$ cat src/rtl/constants_pkg.sv
// Shared command encoding for the register-file command port.
// NOP marks cycles in which the register file must take no action.
package constants_pkg;

    typedef enum logic [1:0] {
        ADD       = 2'd0,
        REG_WRITE = 2'd1,
        REG_READ  = 2'd2,
        NOP       = 2'd3
    } ALUOp;

endpackage

$ cat src/rtl/alu_sequencer.sv
// Program-driven initiator for alu_registers: fetches 16-bit instructions from a
// synchronous memory and issues one register-file command per instruction.
module alu_sequencer
    import constants_pkg::*;
#(
    parameter int ADDR_W     = 8,
    parameter int START_ADDR = 0
) (
    input  logic              clk,
    input  logic              reset,
    input  logic              start,
    output logic              busy,
    output logic              done,
    output logic              error,
    output logic [ADDR_W-1:0] imem_addr,
    input  logic [15:0]       imem_data,
    output logic [2:0]        addr_a,
    output logic [2:0]        addr_b,
    output logic [2:0]        addr_r,
    output logic [7:0]        data_in,
    output ALUOp              op,
    input  logic [7:0]        reg_data,
    output logic              result_valid,
    output logic [2:0]        result_reg,
    output logic [7:0]        result_data
);

    localparam logic [ADDR_W-1:0] START_PC = ADDR_W'(START_ADDR);

    localparam logic [3:0] OPC_NOP   = 4'h0;
    localparam logic [3:0] OPC_LOADI = 4'h1;
    localparam logic [3:0] OPC_ADD   = 4'h2;
    localparam logic [3:0] OPC_READ  = 4'h3;
    localparam logic [3:0] OPC_HALT  = 4'hF;

    typedef enum logic [2:0] {
        IDLE,
        FETCH,
        DECODE,
        EXEC,
        RDWAIT
    } state_t;

    state_t            state;
    state_t            state_next;
    logic [ADDR_W-1:0] pc;
    logic              is_read;
    logic [2:0]        read_reg;

    logic [3:0] opcode;
    logic [2:0] rd;
    logic [2:0] ra;
    logic [2:0] rb;
    logic [7:0] imm;
    logic       accept;
    logic       unused_bits;

    assign opcode      = imem_data[15:12];
    assign rd          = imem_data[10:8];
    assign ra          = imem_data[6:4];
    assign rb          = imem_data[2:0];
    assign imm         = imem_data[7:0];
    assign unused_bits = imem_data[11];

    // A start coinciding with the done pulse is held off until the following IDLE cycle.
    assign accept    = (state == IDLE) && start && !done;
    assign busy      = (state != IDLE);
    assign imem_addr = pc;

    always_ff @(posedge clk) begin
        if (reset) begin
            state <= IDLE;
        end else begin
            state <= state_next;
        end
    end

    always_comb begin
        state_next = state;
        case (state)
            IDLE: begin
                if (accept) begin
                    state_next = FETCH;
                end
            end
            FETCH: begin
                state_next = DECODE;
            end
            DECODE: begin
                case (opcode)
                    OPC_NOP, OPC_LOADI, OPC_ADD, OPC_READ: state_next = EXEC;
                    default:                               state_next = IDLE;
                endcase
            end
            EXEC: begin
                state_next = is_read ? RDWAIT : FETCH;
            end
            RDWAIT: begin
                state_next = FETCH;
            end
            default: begin
                state_next = IDLE;
            end
        endcase
    end

    // Command outputs are registered in DECODE so they are valid for exactly the EXEC cycle;
    // addresses and data keep their last values while op returns to NOP.
    always_ff @(posedge clk) begin
        if (reset) begin
            pc           <= START_PC;
            is_read      <= 1'b0;
            read_reg     <= '0;
            op           <= NOP;
            addr_a       <= '0;
            addr_b       <= '0;
            addr_r       <= '0;
            data_in      <= '0;
            done         <= 1'b0;
            error        <= 1'b0;
            result_valid <= 1'b0;
            result_reg   <= '0;
            result_data  <= '0;
        end else begin
            done         <= 1'b0;
            result_valid <= 1'b0;
            op           <= NOP;
            case (state)
                IDLE: begin
                    if (accept) begin
                        pc    <= START_PC;
                        error <= 1'b0;
                    end
                end
                DECODE: begin
                    is_read  <= (opcode == OPC_READ);
                    read_reg <= ra;
                    case (opcode)
                        OPC_NOP: begin
                            op <= NOP;
                        end
                        OPC_LOADI: begin
                            addr_a  <= rd;
                            data_in <= imm;
                            op      <= REG_WRITE;
                        end
                        OPC_ADD: begin
                            addr_a <= ra;
                            addr_b <= rb;
                            addr_r <= rd;
                            op     <= ADD;
                        end
                        OPC_READ: begin
                            addr_a <= ra;
                            op     <= REG_READ;
                        end
                        OPC_HALT: begin
                            done <= 1'b1;
                        end
                        default: begin
                            done  <= 1'b1;
                            error <= 1'b1;
                        end
                    endcase
                end
                EXEC: begin
                    pc <= pc + ADDR_W'(1);
                end
                RDWAIT: begin
                    // reg_data reflects the REG_READ issued in the preceding EXEC cycle.
                    result_data  <= reg_data;
                    result_reg   <= read_reg;
                    result_valid <= 1'b1;
                end
                default: begin
                end
            endcase
        end
    end

endmodule

$ cat config.mk
export PLATFORM = asap7
export DESIGN_NAME = alu_sequencer
export DESIGN_NICKNAME = d
export VERILOG_FILES = /design/src/rtl/constants_pkg.sv /design/src/rtl/alu_sequencer.sv
export SDC_FILE = /design/constraint.sdc
export NUM_CORES = 1
export LEC_CHECK = 0
export BUFFER_PORTS_ARGS = -buffer_cell BUFx2_ASAP7_75t_R
export CAP_MARGIN = 15
export CORE_ASPECT_RATIO = 2
export CORE_MARGIN = 1.2
export CORE_UTILIZATION = 53
export CORNER = WC
export DETAILED_ROUTE_END_ITERATION = 10
export PLACE_DENSITY = 0.81
export SLEW_MARGIN = 20
export SYNTH_ARGS = -nofsm -noshare
export SYNTH_HDL_FRONTEND = slang
export SYNTH_SLANG_ARGS = --single-unit
export TNS_END_PERCENT = 30
$ cat constraint.sdc
# times in ps, capacitances in fF
create_clock -name clk -period 490 [get_ports clk]
set_input_delay 24.5 -clock clk [delete_from_list [all_inputs] [get_ports clk]]
set_output_delay 24.5 -clock clk [all_outputs]
set_load 1 [all_outputs]
# ---- Yosys cells after proc, flatten, opt, wreduce, memory -nomap -nowiden
# Index checks and enable logic that the tools add are counted.
dict set report classes {
  n_addsub 1
  n_eq_ne 10
  mux 13
  bitwise_logic 1
  reduce_logical 18
}
# operator n
set op_table {}
lappend op_table {{8-bit case mux with 2 select lines} 1}
lappend op_table {{3-bit case mux with 5 select lines} 1}
lappend op_table {{8-bit by 1-bit adder with 8-bit output, second input constant} 1}
lappend op_table {{4-bit by 2-bit equality test with 1-bit output, second input constant} 2}
lappend op_table {{8-bit 2-to-1 mux} 1}
lappend op_table {{2-bit AND reduction} 4}
lappend op_table {{3-bit by 2-bit equality test with 1-bit output, second input constant} 2}
lappend op_table {{3-bit 2-to-1 mux} 2}
lappend op_table {{2-bit case mux with 3 select lines} 1}
lappend op_table {{3-bit case mux with 2 select lines} 1}
lappend op_table {{2-bit nonzero test} 3}
lappend op_table {{5-bit OR reduction} 1}
lappend op_table {{4-bit by 1-bit equality test with 1-bit output, second input constant} 1}
lappend op_table {{4-bit equality test, second input constant} 1}
lappend op_table {{4-bit logical NOT} 1}
lappend op_table {{1-bit 2-to-1 mux} 4}
lappend op_table {{2-bit != test, second input constant} 2}
lappend op_table {{2-bit OR reduction} 2}
lappend op_table {{4-bit OR reduction} 1}
lappend op_table {{3-bit by 1-bit equality test with 1-bit output, second input constant} 1}
lappend op_table {{3-bit equality test, second input constant} 1}
lappend op_table {{3-bit logical NOT} 1}
lappend op_table {{3-bit AND reduction} 1}
lappend op_table {{3-bit nonzero test} 1}
lappend op_table {{5 further kinds} 6}
dict set report totals {
  register_bits 48
  in_bits 27
}

# ---- Logic depth before layout (Yosys ltp)
# Gate-level depths: netlist (run 1).
dict set report depth {
  ltp_word 5
  depth_mapped 8
  mapped_depth_nobuf 4
}

# ---- Worst setup path after synthesis (run 1)
# No wires, ideal clock.
dict set report synth_timing {
  path_type {register -> register}
  startpoint {register pc[0], in the netlist imem_addr[0]}
  endpoint {register pc[7], in the netlist imem_addr[7]}
  setup_time_ps 30.0
  arrival_ps 346.7
  required_time_ps 460.0
  setup_slack_ps 113.3
  path_stages_with_launch 5
  path_buffers 0
  path_cell_list {DFFHQNx1 -> OR3x1 -> OR5x1 -> OR5x1 -> OAI21x1}
}
dict set report synth_between {
  elab_chain_cells 2
}
# item line
set synth_lines {}
lappend synth_lines {{start: declaration} alu_sequencer.sv:46} ;# logic [ADDR_W-1:0] pc;
lappend synth_lines {{start signal: assignment} alu_sequencer.sv:167} ;# pc <= pc + ADDR_W'(1);
lappend synth_lines {{8-bit by 1-bit adder with 8-bit output} alu_sequencer.sv:167}
lappend synth_lines {{8-bit case mux with 2 select lines} alu_sequencer.sv:128} ;# case (state)
# No other way between the ends.
# A chain may end at the register's enable or synchronous reset.

# ---- Worst setup path in the final report (run 1)
dict set report layout_timing {
  startpoint {register state[0]}
  endpoint {register pc[7], in the netlist imem_addr[7]}
}
dict set report layout_between {
  elab_chain_cells 5
  word_cells_on_any_way 8
  classes_between {eq/ne: 2; mux: 1; reduce/logical: 5}
}
# item line
set layout_lines {}
lappend layout_lines {{start: declaration} alu_sequencer.sv:44} ;# state_t state;
lappend layout_lines {{start signal: assignment} alu_sequencer.sv:74} ;# state <= state_next;
lappend layout_lines {{3-bit logical NOT} {alu_sequencer.sv:66, alu_sequencer.sv:128}}
lappend layout_lines {{1-bit logical AND (2 in series)} alu_sequencer.sv:66} ;# assign accept = (state == IDLE) && start && !done;
lappend layout_lines {{2-bit != test (no line)} n/a}
lappend layout_lines {{2-bit AND reduction (no line)} n/a}
# Parallel ways exist; a longest one is shown, timed or not.

==> results of run 1 <==
==> per-layer routing <==
metal	vias to the layer above	share of wire (%)	wire length, µm	track usage, %
M7	-	0	0	0
M6	0	0	0	0
M5	0	5.6	36	3.66
M4	38	8.4	54	3.21
M3	116	52	335	16.1
M2	1240	34	219	13.8
M1	998	-	-	-
==> stage by stage <==
| stage | hold slack [ps] | power, mW | instances | setup slack, ps |
|---|---|---|---|---|
| floorplan | 37.2 | 0.110 | 283 | 113 |
| global placement | 79.9 | 0.113 | 389 | 95.6 |
| detailed placement | 80.6 | 0.113 | 389 | 94.5 |
| CTS | 7.73 | 0.162 | 416 | 91.5 |
| global route | 6.74 | 0.166 | 416 | 75.9 |
| finish | 11.4 | 0.161 | 416 | 86.8 |
==> critical path, cell delays in order, from the launching register on <==
cell	delay [ps]
DFFHQNx1	122
OR2x2	55
OR5x1	103
OR5x1	87
OAI21x1	15
==> how the worst max path moves through the flow <==
stage / slack, ps / cells after the start / startpoint / endpoint
after CTS: 91 / 4 / state[0] / imem_addr[7]
after detailed placement: 94 / 4 / state[0] / imem_addr[7]
after floorplan: 113 / 4 / imem_addr[0] / imem_addr[7]
after global routing: 76 / 4 / state[2] / imem_addr[7]
final: 87 / 4 / state[0] / imem_addr[7]
after global placement: 96 / 4 / imem_addr[0] / imem_addr[7]
==> timing repair <==
| action | 4_1_cts | 5_1_grt |
|---|---|---|
| endpoints found under the hold margin | 23 | 0 |
| setup endpoints to repair | 0 | 0 |
| hold buffers | 20 | 0 |
==> cell type report <==
cell class	instances	area share (%)
Sequential cell	48	35.4
Multi-Input combinational cell	137	34.3
Timing Repair Buffer	89	16.4
Tap cell	82	6.04
Inverter	53	5.86
Clock buffer	7	1.99
==> report_power, final <==
| part | internal [mW] | switching, mW | leakage, nW |
|---|---|---|---|
| logic | 0.00877 | 0.00835 | 402 |
| clock network | 0.0227 | 0.0267 | 13.4 |
| registers | 0.0927 | 0.00127 | 123 |
==> cell families (layout without fill, tap and decap cells) <==
logic type             after synthesis  count (layout)  synth area share (%)
AND/OR/NAND/NOR                     71              71                  19.3
XOR/XNOR                             1               1                 0.477
buffers and inverters               98             149                  18.0
flip-flops                          48              48                  41.6
AO/OA/AOI/OAI                       65              65                  20.7
==> cell usage in the layout (no fill, tap or decap), types with 5 or more instances in the layout <==
cell      netlist  layout
NOR2x1          9       9
AND2x2          5       5
OR2x2           7       7
OA211x2        33      33
INVx1          53      53
OR3x1          10      10
NAND2x1        20      20
AO21x1         21      21
AND3x1          7       7
DFFHQNx1       48      48
BUFx2          37      90
BUFx4           0       5
==> flow_results.xml, run 1 <==
<?xml version="1.0" encoding="UTF-8"?>
<metrics>
  <group name="status">
    <metric name="run_status" unit="">complete, no violations</metric>
  </group>
  <group name="cells_and_area">
    <metric name="antenna_cells" unit="">0</metric>
    <metric name="syn_to_final_growth" unit="%">17.7</metric>
    <metric name="finalCoreUtilization" unit="%">64.3</metric>
    <metric name="design.final.nets" unit="">361</metric>
    <metric name="final-seq-area" unit="µm²">14.0</metric>
    <metric name="total_area_of_multi_input_combinational_cells" unit="µm²">13.6</metric>
    <metric name="design_area" unit="µm²">39.6</metric>
    <metric name="post_route_cells_drive_above_1_share" unit="%">44.0</metric>
    <metric name="filler_cell_count" unit="">346</metric>
  </group>
  <group name="timing">
    <metric name="finalCritPeriodShare" unit="%">82.3</metric>
    <metric name="worst_slew_margin_rel" unit="%">53.7</metric>
    <metric name="worstMarginPinSlew" unit="ps">148</metric>
    <metric name="timing.final.setup_violations" unit="">0</metric>
    <metric name="setup_repair_after_global_routing_missed_its_margin" unit="">no</metric>
    <metric name="timing.final.crit_period" unit="ps">403</metric>
    <metric name="final-max-slew-violation-count" unit="">0</metric>
    <metric name="hold_viol" unit="">0</metric>
    <metric name="timing.setup.tns" unit="ps">0</metric>
    <metric name="clock.fmax" unit="MHz">2480</metric>
    <metric name="finClkSkew" unit="ps">4.58</metric>
  </group>
  <group name="route">
    <metric name="dr_total_vias" unit="">2392</metric>
    <metric name="drt_first_iter_violations" unit="">43</metric>
    <metric name="total_wirelength_of_the_detailed_routed_design" unit="µm">646</metric>
    <metric name="via_per_inst" unit="">5.75</metric>
    <metric name="detail_route.first_pass.iterations" unit="">3</metric>
    <metric name="drt-wirelength-per-cell" unit="µm">1.55</metric>
    <metric name="ant_nets" unit="">0</metric>
    <metric name="drc_violations_left" unit="">0</metric>
  </group>
  <group name="clock_tree">
    <metric name="root_buffer" unit="">BUFx4</metric>
    <metric name="max-clock-path-buffers" unit="">2</metric>
    <metric name="tritoncts_num_sinks" unit="">48</metric>
    <metric name="cts-htree-levels" unit="">2</metric>
    <metric name="number_of_gates_resized_after_cts" unit="">0</metric>
    <metric name="clk_latency" unit="ps">83</metric>
    <metric name="cts_buffers" unit="">5</metric>
    <metric name="cts_setup_buffers" unit="">0</metric>
    <metric name="clkTransAtPathRegs" unit="ps">37</metric>
    <metric name="tritoncts" unit="">built</metric>
  </group>
  <group name="synth">
    <metric name="ys_top_cells_by_area" unit="">DFFHQNx1, OA211x2, BUFx2, INVx1, AO21x1</metric>
    <metric name="syn-num-nets" unit="">310</metric>
    <metric name="yosysTopAreaCell" unit="">DFFHQNx1</metric>
    <metric name="synth.yosys.warnings" unit="">1</metric>
    <metric name="synthDistinctLibCells" unit="">24</metric>
    <metric name="mappedNetlistArea" unit="µm²">33.6</metric>
    <metric name="synth-seq-area-share" unit="%">41.6</metric>
    <metric name="dominantRegCellSynth" unit="">DFFHQNx1</metric>
    <metric name="yosys-top-cells-count" unit="">INVx1, DFFHQNx1, BUFx2, OA211x2, AO21x1</metric>
    <metric name="synthCells" unit="">283</metric>
    <metric name="avgSynthCellArea" unit="µm²">0.119</metric>
    <metric name="top_count_cell_post_synth" unit="">INVx1</metric>
    <metric name="synth_top_cell_area_share" unit="%">41.6</metric>
    <metric name="async_reset_ff_share" unit="%">0</metric>
    <metric name="flops_latches_synth" unit="">48</metric>
  </group>
  <group name="worst_hold_path">
    <metric name="worst_hold_startpoint" unit="">reset</metric>
    <metric name="whs_path_depth" unit="">4</metric>
    <metric name="hold_path_class" unit="">input port to flip-flop</metric>
    <metric name="hold-path-endpoint" unit="">imem_addr[5]</metric>
  </group>
  <group name="placement">
    <metric name="post_dp_area" unit="µm²">37.3</metric>
    <metric name="hpwl" unit="µm">490</metric>
    <metric name="gp_routability_congestion" unit="">0.536</metric>
    <metric name="numPortBuffers" unit="">67</metric>
  </group>
  <group name="setup_path">
    <metric name="ws_path_type" unit="">flip-flop to flip-flop</metric>
    <metric name="crit_path_max_fanout" unit="">8</metric>
    <metric name="worst-r2r-cell-count" unit="">4</metric>
    <metric name="timing.critical_path.from_type" unit="">flip-flop</metric>
    <metric name="critPathRequiredTime" unit="ps">553</metric>
    <metric name="timing.critical_path.arrival" unit="ps">466</metric>
    <metric name="rr_endpoint" unit="">imem_addr[7]</metric>
    <metric name="reg2reg_setup_slack" unit="ps">87</metric>
    <metric name="setup_crit_end_kind" unit="">flip-flop</metric>
    <metric name="r2r_start" unit="">state[0]</metric>
  </group>
  <group name="floorplanning">
    <metric name="die_height" unit="µm">13.7</metric>
    <metric name="core_area" unit="µm²">61.6</metric>
    <metric name="pin_count" unit="">69</metric>
    <metric name="initial_core_util" unit="%">54.6</metric>
    <metric name="placementRows" unit="">41</metric>
    <metric name="design.die.area" unit="µm²">110</metric>
    <metric name="width_of_the_chip" unit="µm">8.03</metric>
  </group>
  <group name="global_routing">
    <metric name="maximum_number_of_pins_on_one_net_before_global_route_repair" unit="">35</metric>
    <metric name="first_global_vias" unit="">2383</metric>
    <metric name="global_route_wire_length_before_repair" unit="µm">1070</metric>
    <metric name="gr-usage-all-layers" unit="%">7.54</metric>
    <metric name="grt.overflow.total" unit="">0</metric>
  </group>
  <group name="power">
    <metric name="peakVddDrop" unit="V">0.00268</metric>
    <metric name="leakage_power" unit="nW">538</metric>
    <metric name="power.density" unit="nW/µm²">4070</metric>
  </group>
  <group name="run">
    <metric name="max-cap-violations" unit="">0</metric>
  </group>
</metrics>
Note: power is estimated with default switching activity, not from simulation.
==> inputs of run 2 (changes only) <==
- clock period: 490 -> 380 ps (I/O delays scaled with it)
==> run 2 against run 1 <==
- critical path depth unchanged
- sequential power up 28%
- wire length up 0.77%
- total power up 44%
- final cell count up 2.9%
- via count up 1.8%
- combinational power up 40%
- clock power up 76%
==> flow_results.xml, run 2 (synthesis results as in run 1) <==
<?xml version="1.0" encoding="UTF-8"?>
<metrics>
  <group name="global_routing">
    <metric name="grt.busiest_layer" unit="">M3</metric>
    <metric name="maximum_number_of_pins_on_one_net_before_global_route_repair" unit="">35</metric>
    <metric name="grt.overflow.total" unit="">0</metric>
    <metric name="m3_usage" unit="%">16.6</metric>
    <metric name="globalRoutem2Util" unit="%">13.6</metric>
    <metric name="groute.layer.m4.usage" unit="%">2.91</metric>
    <metric name="first_global_vias" unit="">2492</metric>
    <metric name="global_route_wire_length_before_repair" unit="µm">1080</metric>
    <metric name="gr-usage-all-layers" unit="%">7.46</metric>
  </group>
  <group name="worst_hold_path">
    <metric name="hold_path_class" unit="">input port to flip-flop</metric>
    <metric name="worst_hold_startpoint" unit="">imem_data[12]</metric>
    <metric name="hold-path-endpoint" unit="">is_read</metric>
    <metric name="whs_path_depth" unit="">4</metric>
  </group>
  <group name="timing">
    <metric name="fin_hold_ws" unit="ps">4.15</metric>
    <metric name="final-max-slew-violation-count" unit="">0</metric>
    <metric name="worstMarginPinSlew" unit="ps">119</metric>
    <metric name="clock.fmax" unit="MHz">2720</metric>
    <metric name="final_critical_path_setup_slack" unit="ps">12.4</metric>
    <metric name="hold_viol" unit="">0</metric>
    <metric name="worst_slew_margin_rel" unit="%">62.7</metric>
    <metric name="timing.final.setup_violations" unit="">0</metric>
    <metric name="setup_repair_after_global_routing_missed_its_margin" unit="">no</metric>
    <metric name="timing.final.crit_period" unit="ps">368</metric>
    <metric name="finalCritPeriodShare" unit="%">96.7</metric>
    <metric name="timing.setup.tns" unit="ps">0</metric>
    <metric name="finClkSkew" unit="ps">4.75</metric>
  </group>
  <group name="setup_path">
    <metric name="timing.critical_path.arrival" unit="ps">431</metric>
    <metric name="r2r_start" unit="">imem_addr[2]</metric>
    <metric name="reg2reg_setup_slack" unit="ps">12</metric>
    <metric name="worst-r2r-cell-count" unit="">4</metric>
    <metric name="setup_crit_end_kind" unit="">flip-flop</metric>
    <metric name="crit_path_max_fanout" unit="">5</metric>
    <metric name="timing.critical_path.slowest_cell_delay" unit="ps">95</metric>
    <metric name="path_delay_family" unit="">simple AND/OR/NAND/NOR gates</metric>
    <metric name="rr_endpoint" unit="">imem_addr[7]</metric>
    <metric name="worstPathBufferInverterCount" unit="">0</metric>
    <metric name="path_cells" unit="">OR3x1 &gt; OR5x1 &gt; OR5x1 &gt; OAI21x1</metric>
    <metric name="timing.critical_path.slowest_stage_cell" unit="">DFFHQNx1</metric>
    <metric name="ws_path_type" unit="">flip-flop to flip-flop</metric>
    <metric name="critPathRequiredTime" unit="ps">444</metric>
    <metric name="timing.critical_path.from_type" unit="">flip-flop</metric>
    <metric name="cp_common_cell" unit="">OR5x1</metric>
  </group>
  <group name="cells_and_area">
    <metric name="layout_common_cells" unit="">BUFx2, INVx1, DFFHQNx1, OA211x2, AO21x1</metric>
    <metric name="design.final.nets" unit="">372</metric>
    <metric name="finalCoreUtilization" unit="%">66.4</metric>
    <metric name="syn_to_final_growth" unit="%">21.6</metric>
    <metric name="total_area_of_multi_input_combinational_cells" unit="µm²">13.6</metric>
    <metric name="final-seq-area" unit="µm²">14.0</metric>
    <metric name="filler_cell_count" unit="">326</metric>
    <metric name="antenna_cells" unit="">0</metric>
    <metric name="leading_cell_type_in_the_layout_fill_and_taps_excluded" unit="">BUFx2</metric>
    <metric name="post_route_cells_drive_above_1_share" unit="%">46.0</metric>
  </group>
  <group name="power">
    <metric name="power.density" unit="nW/µm²">5680</metric>
    <metric name="power.total" unit="µW">232</metric>
    <metric name="peakVddDrop" unit="V">0.00600</metric>
    <metric name="leakage_power" unit="nW">569</metric>
  </group>
  <group name="route">
    <metric name="dr_total_vias" unit="">2434</metric>
    <metric name="via_per_inst" unit="">5.69</metric>
    <metric name="drt-wirelength-per-cell" unit="µm">1.52</metric>
    <metric name="drc_violations_left" unit="">0</metric>
    <metric name="drt_first_iter_violations" unit="">41</metric>
    <metric name="detail_route.first_pass.iterations" unit="">4</metric>
    <metric name="ant_nets" unit="">0</metric>
    <metric name="total_wirelength_of_the_detailed_routed_design" unit="µm">651</metric>
  </group>
  <group name="floorplanning">
    <metric name="width_of_the_chip" unit="µm">8.03</metric>
    <metric name="design.die.area" unit="µm²">110</metric>
    <metric name="initial_core_util" unit="%">54.6</metric>
    <metric name="die_height" unit="µm">13.7</metric>
    <metric name="pin_count" unit="">69</metric>
    <metric name="placementRows" unit="">41</metric>
    <metric name="core_area" unit="µm²">61.6</metric>
  </group>
  <group name="placement">
    <metric name="hpwl" unit="µm">495</metric>
    <metric name="gp_routability_congestion" unit="">0.547</metric>
    <metric name="pre_cts_slack" unit="ps">17.8</metric>
    <metric name="numPortBuffers" unit="">67</metric>
  </group>
  <group name="clock_tree">
    <metric name="cts_buffers" unit="">5</metric>
    <metric name="root_buffer" unit="">BUFx4</metric>
    <metric name="number_of_gates_resized_after_cts" unit="">0</metric>
    <metric name="tritoncts_num_sinks" unit="">48</metric>
    <metric name="max-clock-path-buffers" unit="">2</metric>
    <metric name="clkTransAtPathRegs" unit="ps">41</metric>
    <metric name="tritoncts" unit="">built</metric>
    <metric name="cts_setup_buffers" unit="">0</metric>
    <metric name="cts-htree-levels" unit="">2</metric>
    <metric name="clk_latency" unit="ps">84</metric>
  </group>
  <group name="run">
    <metric name="max-cap-violations" unit="">0</metric>
  </group>
  <group name="status">
    <metric name="run_status" unit="">complete, no violations</metric>
  </group>
</metrics>
-- run 2: layout make-up --
cell class | instances | area share, %
timing repair buffer | 100 | 18.0
tap | 82 | 5.85
clock buffer | 7 | 2.82
clock inverter | 1 | 0.178
multi-input combinational | 137 | 33.2
inverter | 53 | 5.67
sequential | 48 | 34.2
-- run 2: worst min-delay path, delay by kind of cell --
kind,cells,cell delay [ps]
compound gates,1,13
buf+inv,2,53
simple gates,1,27
-- run 2: per-layer routing --
metal	vias up	part of all wire [%]	routed length, µm
M1	1021	-	-
M2	1253	35	226
M3	120	53	344
M4	40	7.5	49
M5	0	4.8	31
M6	0	0	0
M7	-	0	0
-- run 2: worst max path at each step --
stage / from / end / cells past startpoint
after floorplan: imem_addr[0] / imem_addr[7] / 4
after CTS: imem_addr[2] / imem_addr[7] / 4
after global routing: state[1] / imem_addr[6] / 5
after global placement: imem_addr[2] / imem_addr[7] / 4
final: imem_addr[2] / imem_addr[7] / 4
after detailed placement: imem_addr[2] / imem_addr[7] / 4
-- run 2: timing repair --
item,4_1_cts,5_1_grt
hold buffers,20,0
setup endpoints to repair,0,0
endpoints found under the hold margin,28,0
-- run 2: power by group --
part / leakage, nW / switching, mW / internal, mW
sequential: 123 / 0.000864 / 0.119
clock: 23.5 / 0.0385 / 0.0488
combinational: 423 / 0.0119 / 0.0122
total: 569 / 0.0512 / 0.180
-- run 2: stage by stage --
stage,cells,area (µm²)
2_1_floorplan,283,33.6
3_3_place_gp,400,38.2
3_5_place_dp,400,38.2
4_1_cts,428,40.9
5_1_grt,428,40.9
6_report,428,40.9
==> inputs of run 3 (changes only) <==
- ABC_AREA: not set -> 1
- CORE_UTILIZATION: 53 -> 54
==> run 3 against run 2 <==
- area after synthesis rose by 9.3%
- core utilization is 6.6 points higher
- via count rose by 5.1%
- critical path depth up 1
- clock skew is 0.47 ps higher
- register-to-register slack improved by 6 ps
- final cell count up 13%
- global-route usage rose by 0.43 points
- critical endpoint is now addr_b[2]
- largest cell class is now multi-input combinational cells
==> flow_results.xml, run 3 <==
<?xml version="1.0" encoding="UTF-8"?>
<metrics>
  <group name="floorplanning">
    <metric name="die_height" unit="µm">14.1</metric>
    <metric name="pin_count" unit="">69</metric>
    <metric name="initial_core_util" unit="%">56.1</metric>
    <metric name="design.die.area" unit="µm²">116</metric>
    <metric name="core_area" unit="µm²">65.5</metric>
    <metric name="placementRows" unit="">42</metric>
    <metric name="width_of_the_chip" unit="µm">8.23</metric>
  </group>
  <group name="setup_path">
    <metric name="critPathRequiredTime" unit="ps">445</metric>
    <metric name="reg2reg_setup_slack" unit="ps">18</metric>
    <metric name="worst_setup_path_startpoint" unit="">state[0]</metric>
    <metric name="path_cells" unit="">NAND3x2 &gt; NOR2x2 &gt; NAND2x2 &gt; OAI21x1 &gt; NOR2x2</metric>
    <metric name="timing.critical_path.slowest_stage_cell" unit="">DFFHQNx2</metric>
    <metric name="setup_crit_end_kind" unit="">flip-flop</metric>
    <metric name="ws_path_type" unit="">flip-flop to flip-flop</metric>
    <metric name="crit_path_max_fanout" unit="">12</metric>
    <metric name="timing.critical_path.slowest_cell_delay" unit="ps">128</metric>
    <metric name="worst-r2r-cell-count" unit="">5</metric>
    <metric name="r2r_start" unit="">state[0]</metric>
    <metric name="timing.critical_path.arrival" unit="ps">427</metric>
    <metric name="setup.worst_path.end" unit="">addr_b[2]</metric>
    <metric name="rr_endpoint" unit="">addr_b[2]</metric>
    <metric name="cp_common_cell" unit="">NOR2x2</metric>
    <metric name="timing.critical_path.from_type" unit="">flip-flop</metric>
  </group>
  <group name="synth">
    <metric name="synthCells" unit="">286</metric>
    <metric name="flops_latches_synth" unit="">48</metric>
    <metric name="dominantRegCellSynth" unit="">DFFHQNx1</metric>
    <metric name="synthDistinctLibCells" unit="">27</metric>
    <metric name="synth_top_cell_area_share" unit="%">38.1</metric>
    <metric name="avgSynthCellArea" unit="µm²">0.129</metric>
    <metric name="yosys-top-cells-count" unit="">INVx1, DFFHQNx1, NAND2x1, AOI21x1, OA21x2</metric>
    <metric name="syn-num-nets" unit="">313</metric>
    <metric name="ys_top_cells_by_area" unit="">DFFHQNx1, AOI21x1, NAND2x1, INVx1, OAI21x1</metric>
    <metric name="yosysTopAreaCell" unit="">DFFHQNx1</metric>
    <metric name="mappedNetlistArea" unit="µm²">36.8</metric>
    <metric name="top_count_cell_post_synth" unit="">INVx1</metric>
    <metric name="async_reset_ff_share" unit="%">0</metric>
    <metric name="synth-seq-area-share" unit="%">38.1</metric>
    <metric name="synth.yosys.warnings" unit="">1</metric>
  </group>
  <group name="cells_and_area">
    <metric name="leading_cell_type_in_the_layout_fill_and_taps_excluded" unit="">BUFx2</metric>
    <metric name="filler_cell_count" unit="">385</metric>
    <metric name="syn_to_final_growth" unit="%">30.2</metric>
    <metric name="layout_common_cells" unit="">BUFx2, INVx1, DFFHQNx1, NAND2x1, AOI21x1</metric>
    <metric name="post_route_cells_drive_above_1_share" unit="%">44.4</metric>
    <metric name="antenna_cells" unit="">0</metric>
    <metric name="design_area" unit="µm²">47.9</metric>
    <metric name="design.final.nets" unit="">425</metric>
  </group>
  <group name="placement">
    <metric name="post_dp_area" unit="µm²">43.5</metric>
    <metric name="numPortBuffers" unit="">67</metric>
    <metric name="gp_routability_congestion" unit="">0.484</metric>
    <metric name="hpwl" unit="µm">533</metric>
  </group>
  <group name="clock_tree">
    <metric name="cts-htree-levels" unit="">2</metric>
    <metric name="max-clock-path-buffers" unit="">2</metric>
    <metric name="tritoncts" unit="">built</metric>
    <metric name="tritoncts_num_sinks" unit="">48</metric>
    <metric name="cts_buffers" unit="">5</metric>
    <metric name="clkTransAtPathRegs" unit="ps">43</metric>
    <metric name="clk_latency" unit="ps">84</metric>
    <metric name="root_buffer" unit="">BUFx4</metric>
    <metric name="cts_setup_buffers" unit="">0</metric>
  </group>
  <group name="timing">
    <metric name="finClkSkew" unit="ps">5.21</metric>
    <metric name="timing.setup.tns" unit="ps">0</metric>
    <metric name="timing.final.setup_violations" unit="">0</metric>
    <metric name="finalCritPeriodShare" unit="%">95.3</metric>
    <metric name="hold_viol" unit="">0</metric>
    <metric name="setup_repair_after_global_routing_missed_its_margin" unit="">no</metric>
    <metric name="worstMarginPinSlew" unit="ps">179</metric>
    <metric name="final-max-slew-violation-count" unit="">0</metric>
    <metric name="clock.fmax" unit="MHz">2760</metric>
    <metric name="fin_hold_ws" unit="ps">1.14</metric>
    <metric name="worst_slew_margin_rel" unit="%">44.1</metric>
    <metric name="timing.final.crit_period" unit="ps">362</metric>
  </group>
  <group name="route">
    <metric name="detail_route.first_pass.iterations" unit="">2</metric>
    <metric name="ant_nets" unit="">0</metric>
    <metric name="total_wirelength_of_the_detailed_routed_design" unit="µm">686</metric>
    <metric name="dr_total_vias" unit="">2558</metric>
    <metric name="drt_first_iter_violations" unit="">17</metric>
    <metric name="drt-wirelength-per-cell" unit="µm">1.42</metric>
    <metric name="drc_violations_left" unit="">0</metric>
    <metric name="via_per_inst" unit="">5.30</metric>
  </group>
  <group name="power">
    <metric name="power.density" unit="nW/µm²">5480</metric>
    <metric name="leakage_power" unit="nW">633</metric>
    <metric name="peakVddDrop" unit="V">0.00577</metric>
  </group>
  <group name="global_routing">
    <metric name="maximum_number_of_pins_on_one_net_before_global_route_repair" unit="">24</metric>
    <metric name="grt.overflow.total" unit="">0</metric>
    <metric name="first_global_vias" unit="">2729</metric>
    <metric name="gr-usage-all-layers" unit="%">7.89</metric>
    <metric name="global_route_wire_length_before_repair" unit="µm">1160</metric>
  </group>
  <group name="worst_hold_path">
    <metric name="hold_path_class" unit="">input port to flip-flop</metric>
  </group>
  <group name="run">
    <metric name="max-cap-violations" unit="">0</metric>
  </group>
  <group name="status">
    <metric name="run_status" unit="">complete, no violations</metric>
  </group>
</metrics>
-- run 3: how the worst min path moves through the flow --
stage                            start              to  slack (ps)  cells past startpoint
after floorplan                  reset         is_read          32                      2
after CTS                 imem_data[5]     read_reg[1]         0.3                      4
after detailed placement   reg_data[5]  result_data[5]          62                      2
after global placement     reg_data[6]  result_data[6]          62                      2
after global routing      imem_data[5]     read_reg[1]           1                      4
final                     imem_data[5]     read_reg[1]           1                      4
-- run 3: area by class of cell --
cell class / instances / area [µm²] / area share, %
Clock buffer: 8 / 1.50 / 3.14
Inverter: 61 / 2.95 / 6.15
Multi-Input combinational cell: 167 / 18.5 / 38.6
Sequential cell: 48 / 14.0 / 29.3
Tap cell: 84 / 2.45 / 5.12
Timing Repair Buffer: 115 / 8.47 / 17.7
-- run 3: cell families (layout without fill, tap and decap cells) --
group           after synthesis  count (layout)  share of synthesized area, %
compound gates               72              72                          21.6
simple gates                 95              95                          28.6
buf+inv                      71             184                          11.7
flops                        48              48                          38.1
-- run 3: repair_timing --
item                                    4_1_cts  5_1_grt
endpoints found under the setup margin        0       13
hold buffers                                 38        1
gates resized for setup                       0        3
hold endpoints to repair                     26        1
-- run 3: layer usage --
layer | wire length, µm | track usage, %
M6 | 0 | 0
M7 | 0 | 0
M2 | 201 | 12.7
M3 | 383 | 18.4
M5 | 51 | 4.07
M4 | 51 | 2.86
-- run 3: through the flow --
step                setup slack [ps]  cells  util, %  power [mW]
global route                    7.04    483     73.1       0.269
floorplan                       46.4    286        -       0.152
CTS                             1.69    482     72.9       0.263
finish                          18.0    483     73.1       0.262
detailed placement              7.65    436     66.4       0.159
global placement                12.1    436     66.4       0.159
-- run 3: power breakdown --
part / switching, mW / total, mW / internal, mW
clock network: 0.0395 / 0.103 / 0.0636
logic: 0.0202 / 0.0364 / 0.0157
registers: 0.00205 / 0.123 / 0.120
-- run 3: worst max-delay path: cells and delay by family, from the launching register on --
family / cells / cell delay [ps]
DFF: 1 / 128
AOI/OAI and AO/OA: 1 / 36
and+or+nand+nor: 4 / 175
